### src/rtl/pipe_add_sub.sv
// -----------------------------------------------------------------------------
// pipe_add_sub
//   Pipelined two's-complement adder/subtractor with valid/ready handshakes.
//   The WIDTH-bit addition is split into STAGES segments of SEG bits. Each
//   stage adds one segment and registers its carry for the next stage, so the
//   longest carry chain is SEG bits. Operand bits not yet added travel down
//   the pipe with the beat; finished sum bits are carried forward with it.
//
// Ports
//   clk        in   rising-edge clock
//   reset_n    in   asynchronous active-low reset
//   in_valid   in   operand beat offered
//   in_ready   out  beat accepted this cycle if in_valid is high
//   x, y       in   operands A and B (WIDTH bits)
//   cin        in   carry-in (add mode only)
//   sub        in   0 = x + y + cin, 1 = x - y
//   out_valid  out  result beat present
//   out_ready  in   downstream takes the result this cycle
//   sum        out  result (WIDTH bits)
//   cout       out  carry out of the MSB (1 = no borrow when subtracting)
//   ovf        out  signed overflow
//   zero       out  sum == 0
// -----------------------------------------------------------------------------
module pipe_add_sub #(
  parameter int WIDTH  = 32,
  parameter int STAGES = 4
) (
  input  logic             clk,
  input  logic             reset_n,
  input  logic             in_valid,
  output logic             in_ready,
  input  logic [WIDTH-1:0] x,
  input  logic [WIDTH-1:0] y,
  input  logic             cin,
  input  logic             sub,
  output logic             out_valid,
  input  logic             out_ready,
  output logic [WIDTH-1:0] sum,
  output logic             cout,
  output logic             ovf,
  output logic             zero
);

  localparam int SEG = WIDTH / STAGES;

  // Pipeline registers; index k holds the beat after segment k was added.
  logic [STAGES-1:0] r_vld;
  logic [WIDTH-1:0]  r_x     [STAGES];
  logic [WIDTH-1:0]  r_y     [STAGES];
  logic [WIDTH-1:0]  r_sum   [STAGES];
  logic              r_carry [STAGES];
  logic              r_ovf;
  logic              r_zero;

  // Per-stage combinational inputs and next-state values.
  logic [WIDTH-1:0]  w_a_in  [STAGES];
  logic [WIDTH-1:0]  w_b_in  [STAGES];
  logic [WIDTH-1:0]  w_s_in  [STAGES];
  logic              w_c_in  [STAGES];
  logic [SEG:0]      w_seg   [STAGES];
  logic [WIDTH-1:0]  w_sum_n [STAGES];
  logic              w_c_n   [STAGES];

  logic [WIDTH-1:0]  w_y_eff;
  logic              w_stall;
  logic              w_ovf_n;
  logic              w_zero_n;

  // Subtraction is x + ~y + 1: invert y and force the carry-in.
  assign w_y_eff  = sub ? ~y : y;

  // The whole pipe freezes while the output beat is refused downstream.
  assign w_stall  = r_vld[STAGES-1] & ~out_ready;
  assign in_ready = ~w_stall;

  for (genvar k = 0; k < STAGES; k++) begin : g_stage
    localparam logic [WIDTH-1:0] SEG_MASK = WIDTH'({SEG{1'b1}}) << (k * SEG);

    if (k == 0) begin : g_first
      assign w_a_in[k] = x;
      assign w_b_in[k] = w_y_eff;
      assign w_c_in[k] = sub ? 1'b1 : cin;
      assign w_s_in[k] = {WIDTH{1'b0}};
    end else begin : g_next
      assign w_a_in[k] = r_x[k-1];
      assign w_b_in[k] = r_y[k-1];
      assign w_c_in[k] = r_carry[k-1];
      assign w_s_in[k] = r_sum[k-1];
    end

    // SEG-bit slice add; the extra top bit is this stage's carry-out.
    assign w_seg[k]   = {1'b0, w_a_in[k][k*SEG +: SEG]}
                      + {1'b0, w_b_in[k][k*SEG +: SEG]}
                      + {{SEG{1'b0}}, w_c_in[k]};
    // Splice the new segment into the partial sum carried with the beat.
    assign w_sum_n[k] = (w_s_in[k] & ~SEG_MASK)
                      | (WIDTH'(w_seg[k][SEG-1:0]) << (k * SEG));
    assign w_c_n[k]   = w_seg[k][SEG];
  end

  // Flags come from the final stage, where the complete sum first exists.
  assign w_ovf_n  = (w_a_in[STAGES-1][WIDTH-1] == w_b_in[STAGES-1][WIDTH-1])
                 && (w_sum_n[STAGES-1][WIDTH-1] != w_a_in[STAGES-1][WIDTH-1]);
  assign w_zero_n = (w_sum_n[STAGES-1] == {WIDTH{1'b0}});

  // Pipeline advance: every stage shifts together unless stalled.
  always_ff @(posedge clk or negedge reset_n) begin
    if (!reset_n) begin
      r_vld  <= {STAGES{1'b0}};
      r_ovf  <= 1'b0;
      r_zero <= 1'b0;
      for (int k = 0; k < STAGES; k++) begin
        r_x[k]     <= {WIDTH{1'b0}};
        r_y[k]     <= {WIDTH{1'b0}};
        r_sum[k]   <= {WIDTH{1'b0}};
        r_carry[k] <= 1'b0;
      end
    end else if (!w_stall) begin
      // in_ready is 1 here, so in_valid alone says whether a beat enters.
      r_vld[0] <= in_valid;
      for (int k = 1; k < STAGES; k++) begin
        r_vld[k] <= r_vld[k-1];
      end
      for (int k = 0; k < STAGES; k++) begin
        r_x[k]     <= w_a_in[k];
        r_y[k]     <= w_b_in[k];
        r_sum[k]   <= w_sum_n[k];
        r_carry[k] <= w_c_n[k];
      end
      r_ovf  <= w_ovf_n;
      r_zero <= w_zero_n;
    end
  end

  assign out_valid = r_vld[STAGES-1];
  assign sum       = r_sum[STAGES-1];
  assign cout      = r_carry[STAGES-1];
  assign ovf       = r_ovf;
  assign zero      = r_zero;

endmodule

### config.mk
export PLATFORM = ihp-sg13g2
export DESIGN_NAME = pipe_add_sub
export DESIGN_NICKNAME = d
export VERILOG_FILES = /design/src/rtl/pipe_add_sub.sv
export SDC_FILE = /design/constraint.sdc
export NUM_CORES = 1
export LEC_CHECK = 0
export BUFFER_PORTS_ARGS = -buffer_cell sg13g2_buf_2
export CORE_ASPECT_RATIO = 2
export CORE_MARGIN = 35
export CORE_UTILIZATION = 54
export CTS_CLUSTER_DIAMETER = 50
export CTS_CLUSTER_SIZE = 6
export DETAILED_ROUTE_END_ITERATION = 12
export HOLD_SLACK_MARGIN = 0.02
export PLACE_DENSITY = 0.88
export SYNTH_ARGS = -nofsm -noshare
export SYNTH_HDL_FRONTEND = slang
export SYNTH_SLANG_ARGS = --single-unit
### constraint.sdc
create_clock -name clk -period 1.8 [get_ports clk]
set_input_delay 0.09 -clock clk [delete_from_list [all_inputs] [get_ports clk]]
set_output_delay 0.09 -clock clk [all_outputs]
set_load 0.01 [all_outputs]
==> impl_results.md, run 1 <==
- Run status: complete, but fails checks
- Violated checks: fanout limit
- Post-synthesis compound-gate area fraction: 0.0872
- Sink Count: approximately 190
- Net Count, Synth: 908
- Avg WL per Cell: approximately 27 um
- FILL cells: 1309
- Post-synth cell types: 34
- Max-fanout violation count: 1
- DRT Metal2 WL: between 15 and 20 mm
- Fraction of synthesized area in multiplexers: 0.134
- Max Slew Vio Count: 0
- Top FF cell, synth: dfrbpq_1
- Largest net degree at the start of global routing: 17
- Final Power: 16900 uW
- Fin. Hold Viols: 0
- # setup viols final: 0
- Worst EP required: 2050 ps
- Die area: 61700 sq um
- Max-cap violations: 0
- Area share of the largest cell type after synthesis: 0.549
- Tmin final: around 1600 ps
- Dpl cell area: around 17000 sq um
- Clock Tree Root: buf_8
- Routed wl Metal4: 610 um
- Initial drt markers: 377
- TritonCTS Buffers: 49
- Final net count: approximately 1100
- Cell area after layout: between 15000 and 20000 sq um
- Xor-xnor portion of the synthesized cell area: 0.0796
- First-pass GRT wire length: 43.8 mm
- Post-synthesis sequential area ratio: 0.549
- Initial antenna violation count: 0
- Synth area leaders: dfrbpq_1 55%, mux2_1 13%, xnor2_1 5.9%
- Post-DRT Antenna Nets: 0
- H-tree levels: 5
- # Post-CTS Setup Buffers: 0
- VDD IR max: 13800 uV
- Fmax: 611 MHz
- GPL Wtd Cong: roughly 0.53
- Clk Latency, worst-skew pair: between 300 and 400 ps
- # Taps: 0
- Synth Cell Area: 16600 sq um
- Setup CP Type: reg -> reg
- Pwr dens: 857 nW/um^2
- Drt total wl: 28.6 mm
- Final Skew: ~13 ps
- Worst Path Arrival: 1890 ps
- R2R Path Start: r_y[59]
- Placed wire-length estimate: around 21 mm
- Port-buffer cells: 106
- FP Rows: 64
- Core area: 30000 sq um
- Worst reg-to-reg setup slack: 160 ps
- Slew HR: 0.864
- Ports: 107
- Via-to-Cell Ratio: 6.06
- Hold Path Origin: x[2]
- WL Metal3: ~12 mm
- Internal Power: 12900 uW
- Simple-gate share of the synthesized area: 0.0911
- Reg2reg path depth: 9
- Setup TNS: 0 ps
- Share of post-route cells with drive strength above 1: 0.164
- Synth Instances: 838
- Comb power frac: 0.240
- Synth area leader: dfrbpq_1
- Worst Hold Depth: 4
- Syn Area/Cell: 19.8 sq um
- TritonCTS clock tree: done
- Actual slew at the worst max-slew pin: 342 ps
- FF+latch count, synth: 186
- Worst min path class: in -> reg
- Reg2reg end: ovf
- Final period util: 0.909
- CP startpoint kind: register
- Vias: between 6000 and 7000
- DRT Pass-1 Iters: 4
- Hold Path End: r_sum[98]
- Worst setup EP type: register
- Largest family of logic cells by synthesized area: multiplexers
- Chip width: around 190 um
- DRC: 0
- CP max FO: 6
- RSZ-0062 raised after global routing: no
- ANT cells: 0
- Die Y: 318 um
- Clock slew at reported path FFs: about 30 ps
- Synth top cells by count: 186 x dfrbpq_1, 123 x mux2_1, 92 x o21ai_1, 85 x nand2_1, 70 x buf_1
- Sequential power share: 0.529
- Sw Share: 0.236
- Total GRT Usage: 0.0612
- Leak pwr: 0.817 uW
- Initial core utilization: 0.554
- Grt total ovfl: 0
- Top-count cell post-synth: dfrbpq_1
- Clock Path Buffers: 3
- Vias in the first global route: approximately 6500
- Yosys warnings: 1
- Area delta synth->final: 18.7%
- Clk pwr share: 0.231
- Switch Pwr: 3990 uW
## routing by layer
layer | vias to the layer above | GRT usage | share of wire
Metal2 | 2813 | 0.154 | 0.54
Metal5 | - | 0 | 0
Metal1 | 3386 | - | -
Metal4 | 0 | 0.00105 | 0.021
Metal3 | 119 | 0.0953 | 0.44
## logic make-up (layout without fill, tap and decap cells)
| logic type | count (synthesis) | count (layout) |
|---|---|---|
| buf+inv | 110 | 315 |
| flops | 186 | 186 |
| xor+xnor | 91 | 91 |
| simple gates | 181 | 181 |
| compound gates | 147 | 147 |
| mux | 123 | 123 |
## metrics by stage
step | hold WS, ps | utilization | setup WS (ps) | std cells
floorplan | 187 | - | 397 | 838
global placement | 271 | 0.578 | 305 | 936
detailed placement | 275 | 0.578 | 245 | 936
CTS | 31.6 | 0.657 | 180 | 1042
global route | 42.8 | 0.658 | 17.3 | 1043
finish | 47.8 | 0.658 | 163 | 1043
## critical path: stages, from the launching register on
cell	delay, ps
dfrbpq_1	260
and2_1	150
nor3_1	40
nor2_1	90
nand2_1	110
o21ai_1	320
nand3_1	160
nand3_1	130
mux2_1	180
o21ai_1	70
## layout make-up
cell class              instances  area, sq um  area share
clock buffers                  49         1500      0.0763
multi-input cells             542         6510       0.331
flip-flops and latches        186         9110       0.462
inverters                      20          109     0.00553
clock inverters                 6         32.7     0.00166
repair buffers                240         2430       0.123
## power groups by stage
| stage | registers [uW] | logic [uW] | clock network, uW |
|---|---|---|---|
| after floorplan | 8600 | 3390 | 0 |
| after global placement | 8900 | 3840 | 0 |
| after detailed placement | 8970 | 3960 | 0 |
| after CTS | 8950 | 4100 | 3930 |
| after global routing | 9100 | 4510 | 4090 |
| final | 8930 | 4060 | 3900 |
## layout by cell type, fill, tap and decap left out, types with 30 or more instances in the layout
| cell type | n |
|---|---|
| xnor2_1 | 68 |
| mux2_1 | 123 |
| buf_2 | 112 |
| buf_8 | 34 |
| dfrbpq_1 | 186 |
| nand2_1 | 85 |
| nor2_1 | 30 |
| o21ai_1 | 92 |
| buf_1 | 75 |
| dlygate4sd3_1 | 52 |
## sequential cells by signal, indices dropped and copies added (netlist names)
name,cells
ovf,1
cout,1
r_carry,3
r_y,48
r_vld,4
sum,32
r_x,48
r_sum,48
zero,1
## how the worst max path moves through the flow
stage,slack (ps),end,startpoint,depth (start not counted)
6_report,160,ovf,r_y[59],9
2_1_floorplan,400,r_sum[79],r_y[104],9
4_1_cts,180,ovf,r_y[59],9
3_5_place_dp,250,r_sum[103],y[1],10
5_1_grt,20,ovf,r_y[56],9
3_3_place_gp,310,r_sum[102],x[0],10
## what timing repair did
| item | in CTS | in global routing |
|---|---|---|
| hold buffers | 51 | 1 |
| endpoints found under the hold margin | 50 | 1 |
| resized for setup | 0 | 0 |
Power figures use the tool's default switching activity.
==> run 2, diff against run 1 <==
CELL_PAD_IN_SITES_DETAIL_PLACEMENT = 0   (was unset)
CELL_PAD_IN_SITES_GLOBAL_PLACEMENT = 1   (was unset)
CORE_UTILIZATION = 40   (was 54)
PLACE_DENSITY = 0.8   (was 0.88)
==> run 2 against run 1 <==
Compared with the run above: the run still ends with fanout limit unresolved; wire length up 1.5%; global-route usage decreased by 1.1 points; worst setup slack improved by 55 ps; largest power group unchanged; largest cell class unchanged; power increased by 9.0%; non-clock buffer count did not move; worst hold slack better by 31 ps; sequential power hardly changed; critical path type unchanged.
==> impl_results.md, run 2 (synthesized netlist as in run 1, its figures left out) <==
- CP startpoint kind: register
- WHS: 79.1 ps (+31.3 ps)
- Initial drt markers: 231 (-39%)
- Final Skew: 8.07 ps (-4.73 ps)
- Setup TNS: 0 ps (unchanged)
- Worst setup EP type: register
- Internal Power: 14200 uW (+10%)
- Worst reg-to-reg setup slack: 220 ps (+50 ps)
- DRT Metal2 WL: 15.6 mm (+0.53%)
- Clk Latency, worst-skew pair: 290 ps (-90 ps)
- Die Y: 358 um (+13%)
- Vias: 6125 (-3.1%)
- Fmax: 632 MHz (+3.5%)
- Max-cap violations: 0 (unchanged)
- Final setup margin: 218 ps (+54.9 ps)
- Reg2reg path depth: 9 (unchanged)
- CP max FO: 5 (-1)
- Max incr delay on CP: 200 ps (-120 ps)
- Largest net degree at the start of global routing: 17 (unchanged)
- Avg WL per Cell: 27.8 um (+1.5%)
- Vias in the first global route: 6533 (+1.1%)
- RSZ-0062 raised after global routing: no
- TritonCTS Buffers: 49 (unchanged)
- Critical path's slowest cell: dfrbpq_1
- Final net count: 1109 (unchanged)
- R2R Path Start: r_carry[3]
- Area delta synth->final: 22.9%
- DRT Pass-1 Iters: 4 (unchanged)
- Grt total ovfl: 0 (unchanged)
- Fin. Hold Viols: 0 (unchanged)
- FP Rows: 75 (+17%)
- Total GRT Usage: 0.0501 (-0.0111)
- GPL Wtd Cong: 0.519 (-1.6%)
- Drt total wl: 29.0 mm (+1.5%)
- ANT cells: 0 (unchanged)
- Fin cells: 1043 (unchanged)
- Sink Count: 186 (unchanged)
- Worst slack at placement: 237 ps (-8.42 ps)
- Max-fanout violation count: 1 (unchanged)
- Most frequent CP cell: o21ai_1
- Switch Pwr: 4180 uW (+4.8%)
- Worst min path class: in -> async
- DRC: 0 (unchanged)
- # Taps: 0 (unchanged)
- First-pass GRT wire length: 44.3 mm (+1.2%)
- WL Metal3: 13.1 mm (+4.9%)
- VDD IR max: 14200 uV (+3.1%)
- Setup CP Type: reg -> reg
- # Post-CTS Setup Buffers: 0 (unchanged)
- Sequential power share: 0.484 (-0.045)
- Worst EP required: 1950 ps (-100 ps)
- Core area: 40700 sq um (+36%)
- Actual slew at the worst max-slew pin: 377 ps (+35.1 ps)
- Commonest non-fill, non-tap cells in the layout: 186 x dfrbpq_1, 123 x mux2_1, 113 x buf_2
- Placed wire-length estimate: 22.5 mm (+5.4%)
- Run status: complete, but fails checks
- Max Slew Vio Count: 0 (unchanged)
- Clock Path Buffers: 3 (unchanged)
- Comb power frac: 0.220 (-0.020)
- Most common cell after layout, fill and taps aside: dfrbpq_1
- Clk pwr share: 0.296 (+0.065)
- Clock Tree Root: buf_16
- Slew HR: 0.850 (-0.0140)
- Tmin final: 1580 ps (-54.9 ps)
- Violated checks: fanout limit
- Chip width: 214 um (+10%)
- Port-buffer cells: 106 (unchanged)
- Placed insts: 939 (+0.32%)
- Final period util: 0.879 (-0.0305)
- # setup viols final: 0 (unchanged)
- H-tree levels: 5 (unchanged)
- Pwr dens: 902 nW/um^2 (+5.3%)
- Share of post-route cells with drive strength above 1: 0.166 (+0.00192)
- Ports: 107 (unchanged)
- Initial core utilization: 0.408 (-0.146)
- Reg2reg end: r_sum[79]
- TritonCTS clock tree: done
- Biggest regs: r_sum (48), r_x (48), r_y (48)
- Critical Path, Cell by Cell: o21ai_1 -> a21oi_2 -> o21ai_1 -> nand3_1 -> a21o_1 -> a221oi_1 -> a22oi_1 -> xnor2_1 -> o21ai_1
- Via-to-Cell Ratio: 5.87 (-3.1%)
- Leak pwr: 1.43 uW (+75%)
- Die area: 76600 sq um (+24%)
- Initial antenna violation count: 0 (unchanged)
- Clock slew at reported path FFs: 20 ps (about the same)
- Post-DRT Antenna Nets: 0 (unchanged)
- Routed wl Metal4: 333 um (-45%)
- Sw Share: 0.227 (-0.00906)
- Worst Path Arrival: 1740 ps (-150 ps)
[run 2: cell count changes in the layout (fill, tap and decap cells not counted), sizes merged]
| cell | delta |
|---|---|
| buf | +3 |
| dlygate4sd3 | -3 |
[run 2: power by group through the flow]
stage               clock network (uW)  logic [uW]  registers, uW
floorplan                            0        3390           8600
global placement                     0        3990           8940
detailed placement                   0        4040           8980
CTS                               5500        4140           8950
global route                      5670        4530           9100
finish                            5450        4060           8910
[run 2: worst max-delay path by stage]
stage | startpoint | to
after CTS | r_carry[3] | r_sum[79]
after floorplan | r_y[104] | r_sum[79]
after detailed placement | r_carry[3] | r_sum[79]
after global routing | r_carry[3] | r_sum[79]
after global placement | r_carry[3] | r_sum[79]
final | r_carry[3] | r_sum[79]
[run 2: final cells by class]
class                      count  area (sq um)
clock buffer                  49          2220
multi-input combinational    542          6510
fill                        2259         20300
timing repair buffer         240          2410
clock inverter                 6          32.7
sequential                   186          9110
inverter                      20           109
[run 2: repair_timing]
| action | in CTS | in global routing |
|---|---|---|
| gates resized for setup | 0 | 0 |
| endpoints found under the hold margin | 49 | 0 |
| hold buffers | 49 | 0 |
| endpoints found under the setup margin | 0 | 0 |
[run 2: critical path: cells and delay by family, from the launching register on]
family           cells  cell delay, ps
XOR/XNOR             1             120
AND/OR/NAND/NOR      1             130
AO/OA/AOI/OAI        7             990
flip-flops           1             200
[run 2: through the flow]
stage	power, uW	area [sq um]	utilization
4_1_cts	18600	20400	0.501
2_1_floorplan	12000	16600	-
6_report	18400	20400	0.501
5_1_grt	19300	20400	0.501
3_5_place_dp	13000	17300	0.426
3_3_place_gp	12900	17300	0.426
[run 2: layer usage]
| layer | share of wire | global-route usage | up-vias |
|---|---|---|---|
| Metal5 | 0 | 0 | - |
| Metal3 | 0.45 | 0.0795 | 56 |
| Metal4 | 0.011 | 0.000283 | 0 |
| Metal2 | 0.54 | 0.125 | 2681 |
| Metal1 | - | - | 3388 |
==> run 3, diff against run 2 <==
PLACE_DENSITY = 0.83   (was 0.8)
clock period = 1.4 ns   (was 1.8 ns; I/O delays follow)
==> run 3 against run 2 <==
Compared with the run above: the run ends with fanout limit, setup timing unresolved; non-clock buffer count increased by 83; die area unchanged; sequential cell count unchanged; sequential power increased by 28%; global-route usage increased by 0.38 points; worst hold slack got worse by 38 ps; cell area increased by 3.4%; power increased by 32%; worst setup slack got worse by 310 ps; fmax increased by 6.2%; sequential share of layout area decreased by 1.4 points; highest routed layer unchanged.
==> impl_results.md, run 3 (synthesized netlist as in run 1, its figures left out) <==
- Run status: complete, but fails checks
- Violated checks: fanout limit, setup timing
- Initial antenna violation count: 0 (unchanged)
- Hold Path End: r_y[127]
- Fin. Hold Viols: 0 (unchanged)
- CP startpoint kind: register
- Ports: 107 (unchanged)
- Avg WL per Cell: 27.3 um (-1.8%)
- Vias: 6528 (+6.6%)
- H-tree levels: 5 (unchanged)
- Sequential power share: 0.471 (-0.013)
- Max-fanout violation count: 1 (unchanged)
- Largest net degree at the start of global routing: 17 (unchanged)
- Hold Path Origin: y[31]
- Biggest regs: r_sum (48), r_x (48), r_y (48)
- R2R Path Start: r_carry[3]
- Worst Path Arrival: 1650 ps (-90 ps)
- Clock Tree Root: buf_16
- GPL Wtd Cong: 0.520 (+0.25%)
- Internal Power: 18700 uW (+31%)
- Leak pwr: 1.40 uW (-1.8%)
- # setup viols final: 5 (+5)
- Critical path's slowest cell: dfrbpq_2
- Clk pwr share: 0.288 (-0.008)
- Die Y: 358 um (unchanged)
- Critical path depth in cells: 9 (unchanged)
- DRT Metal2 WL: 17.0 mm (+9.4%)
- Tmin final: 1490 ps (-92.5 ps)
- TritonCTS clock tree: done
- Final period util: 1.06 (+0.185)
- Chip width: 214 um (unchanged)
- Area delta synth->final: 27.2%
- Most frequent CP cell: o21ai_1
- Die area: 76600 sq um (unchanged)
- Sw Share: 0.232 (+0.00474)
- WHS: 41.5 ps (-37.6 ps)
- Core area: 40700 sq um (unchanged)
- Worst EP required: 1560 ps (-390 ps)
- Vias in the first global route: 6830 (+4.5%)
- Pwr dens: 1150 nW/um^2 (+28%)
- Final Power: 24300 uW (+32%)
- Worst Hold Depth: 3
- # Taps: 0 (unchanged)
- Critical Path, Cell by Cell: o21ai_1 -> a21oi_2 -> o21ai_1 -> nand3_1 -> a21o_1 -> a221oi_1 -> a22oi_1 -> xnor2_1 -> o21ai_1
- Worst setup EP type: register
- Clk Latency, worst-skew pair: 290 ps (about the same)
- Grt total ovfl: 0 (unchanged)
- Final net count: 1192 (+7.5%)
- Port-buffer cells: 106 (unchanged)
- Actual slew at the worst max-slew pin: 313 ps (-64.1 ps)
- Comb power frac: 0.242 (+0.022)
- Fmax: 671 MHz (+6.2%)
- Reg2reg end: r_sum[79]
- Max-cap violations: 0 (unchanged)
- Total GRT Usage: 0.0539 (+0.00381)
- Share of post-route cells with drive strength above 1: 0.184 (+0.0180)
- Via-to-Cell Ratio: 5.80 (-1.3%)
- Initial core utilization: 0.408 (unchanged)
- Placed wire-length estimate: 23.9 mm (+6.1%)
- Clock slew at reported path FFs: 20 ps (about the same)
- TritonCTS Buffers: 49 (unchanged)
- WL Metal3: 13.3 mm (+1.6%)
- Commonest non-fill, non-tap cells in the layout: 174 x dfrbpq_1, 146 x buf_1, 126 x buf_2
- RSZ-0062 raised after global routing: yes
- Setup CP Type: reg -> reg
- Final setup margin: -89.6 ps (-308 ps)
- Drt total wl: 30.7 mm (+6.0%)
- Routed wl Metal4: 415 um (+25%)
- Max incr delay on CP: 200 ps (about the same)
- Reg2reg path depth: 9 (unchanged)
- DRT Pass-1 Iters: 4 (unchanged)
- Initial drt markers: 329 (+42%)
- Crit path max-delay family: compound AO/OA/AOI/OAI gates
- DRC: 0 (unchanged)
- VDD IR max: 19500 uV (+38%)
- Slew HR: 0.875 (+0.0256)
- First-pass GRT wire length: 47.3 mm (+6.8%)
- Worst min path class: in -> reg
- Switch Pwr: 5630 uW (+35%)
- Bufs and invs on worst path: 0 (unchanged)
- Post-DRT Antenna Nets: 0 (unchanged)
- Final Skew: 8.93 ps (+0.862 ps)
- ANT cells: 0 (unchanged)
- FP Rows: 75 (unchanged)
- Clock Path Buffers: 3 (unchanged)
- Worst reg-to-reg setup slack: -90 ps (-310 ps)
- Most common cell after layout, fill and taps aside: dfrbpq_1
- CP max FO: 4 (-1)
- Sink Count: 186 (unchanged)
- Max Slew Vio Count: 0 (unchanged)
-- run 3: cell count changes in the layout (fill, tap and decap cells not counted), sizes merged --
cell,previous run,this run
buf,240,323
-- run 3: layout make-up --
type	count	area (sq um)
Fill cell	2169	19600
Multi-Input combinational cell	542	6560
Timing Repair Buffer	323	3040
Clock buffer	49	2220
Clock inverter	6	32.7
Sequential cell	186	9130
Inverter	20	109
-- run 3: worst max-delay path by stage --
stage | startpoint | to | slack [ps]
floorplan | r_x[105] | r_sum[79] | 1
global placement | y[1] | r_sum[102] | -40
detailed placement | r_carry[3] | r_sum[79] | -70
CTS | r_carry[3] | r_sum[79] | -70
global route | r_carry[3] | r_sum[79] | -190
finish | r_carry[3] | r_sum[79] | -90
-- run 3: repair_timing --
action,CTS,global route
resized for setup,4,23
hold buffers,49,0
pin swaps,11,21
setup buffers,8,6
setup endpoints to repair,8,19
endpoints found under the hold margin,49,0
-- run 3: metrics by stage --
step                      std cells  TNS (ps)  worst slack, ps  utilization  cell area [sq um]
after floorplan                 838         0             1.29            -              16600
after global placement         1009     -91.2            -35.1        0.439              17900
after detailed placement       1009      -407            -71.8        0.439              17900
after CTS                      1121      -134            -67.6        0.516              21000
after global routing           1126     -1110             -191        0.519              21100
final                          1126      -203            -89.6        0.519              21100
-- run 3: worst min-delay path, stage by stage --
cell	delay, ps
buf_2	50
xnor2_1	110
o21ai_1	60
-- run 3: routing by layer --
metal,track usage,share of wire
Metal5,0,0
Metal2,0.137,0.55
Metal3,0.0838,0.43
Metal4,0.000227,0.014
-- run 3: power by group through the flow --
stage	sequential [uW]	clock, uW	combinational (uW)
after floorplan	11100	0	4350
after global placement	11400	0	5510
after detailed placement	11400	0	5620
after CTS	11400	7060	5830
after global routing	11700	7290	6520
final	11400	6980	5880
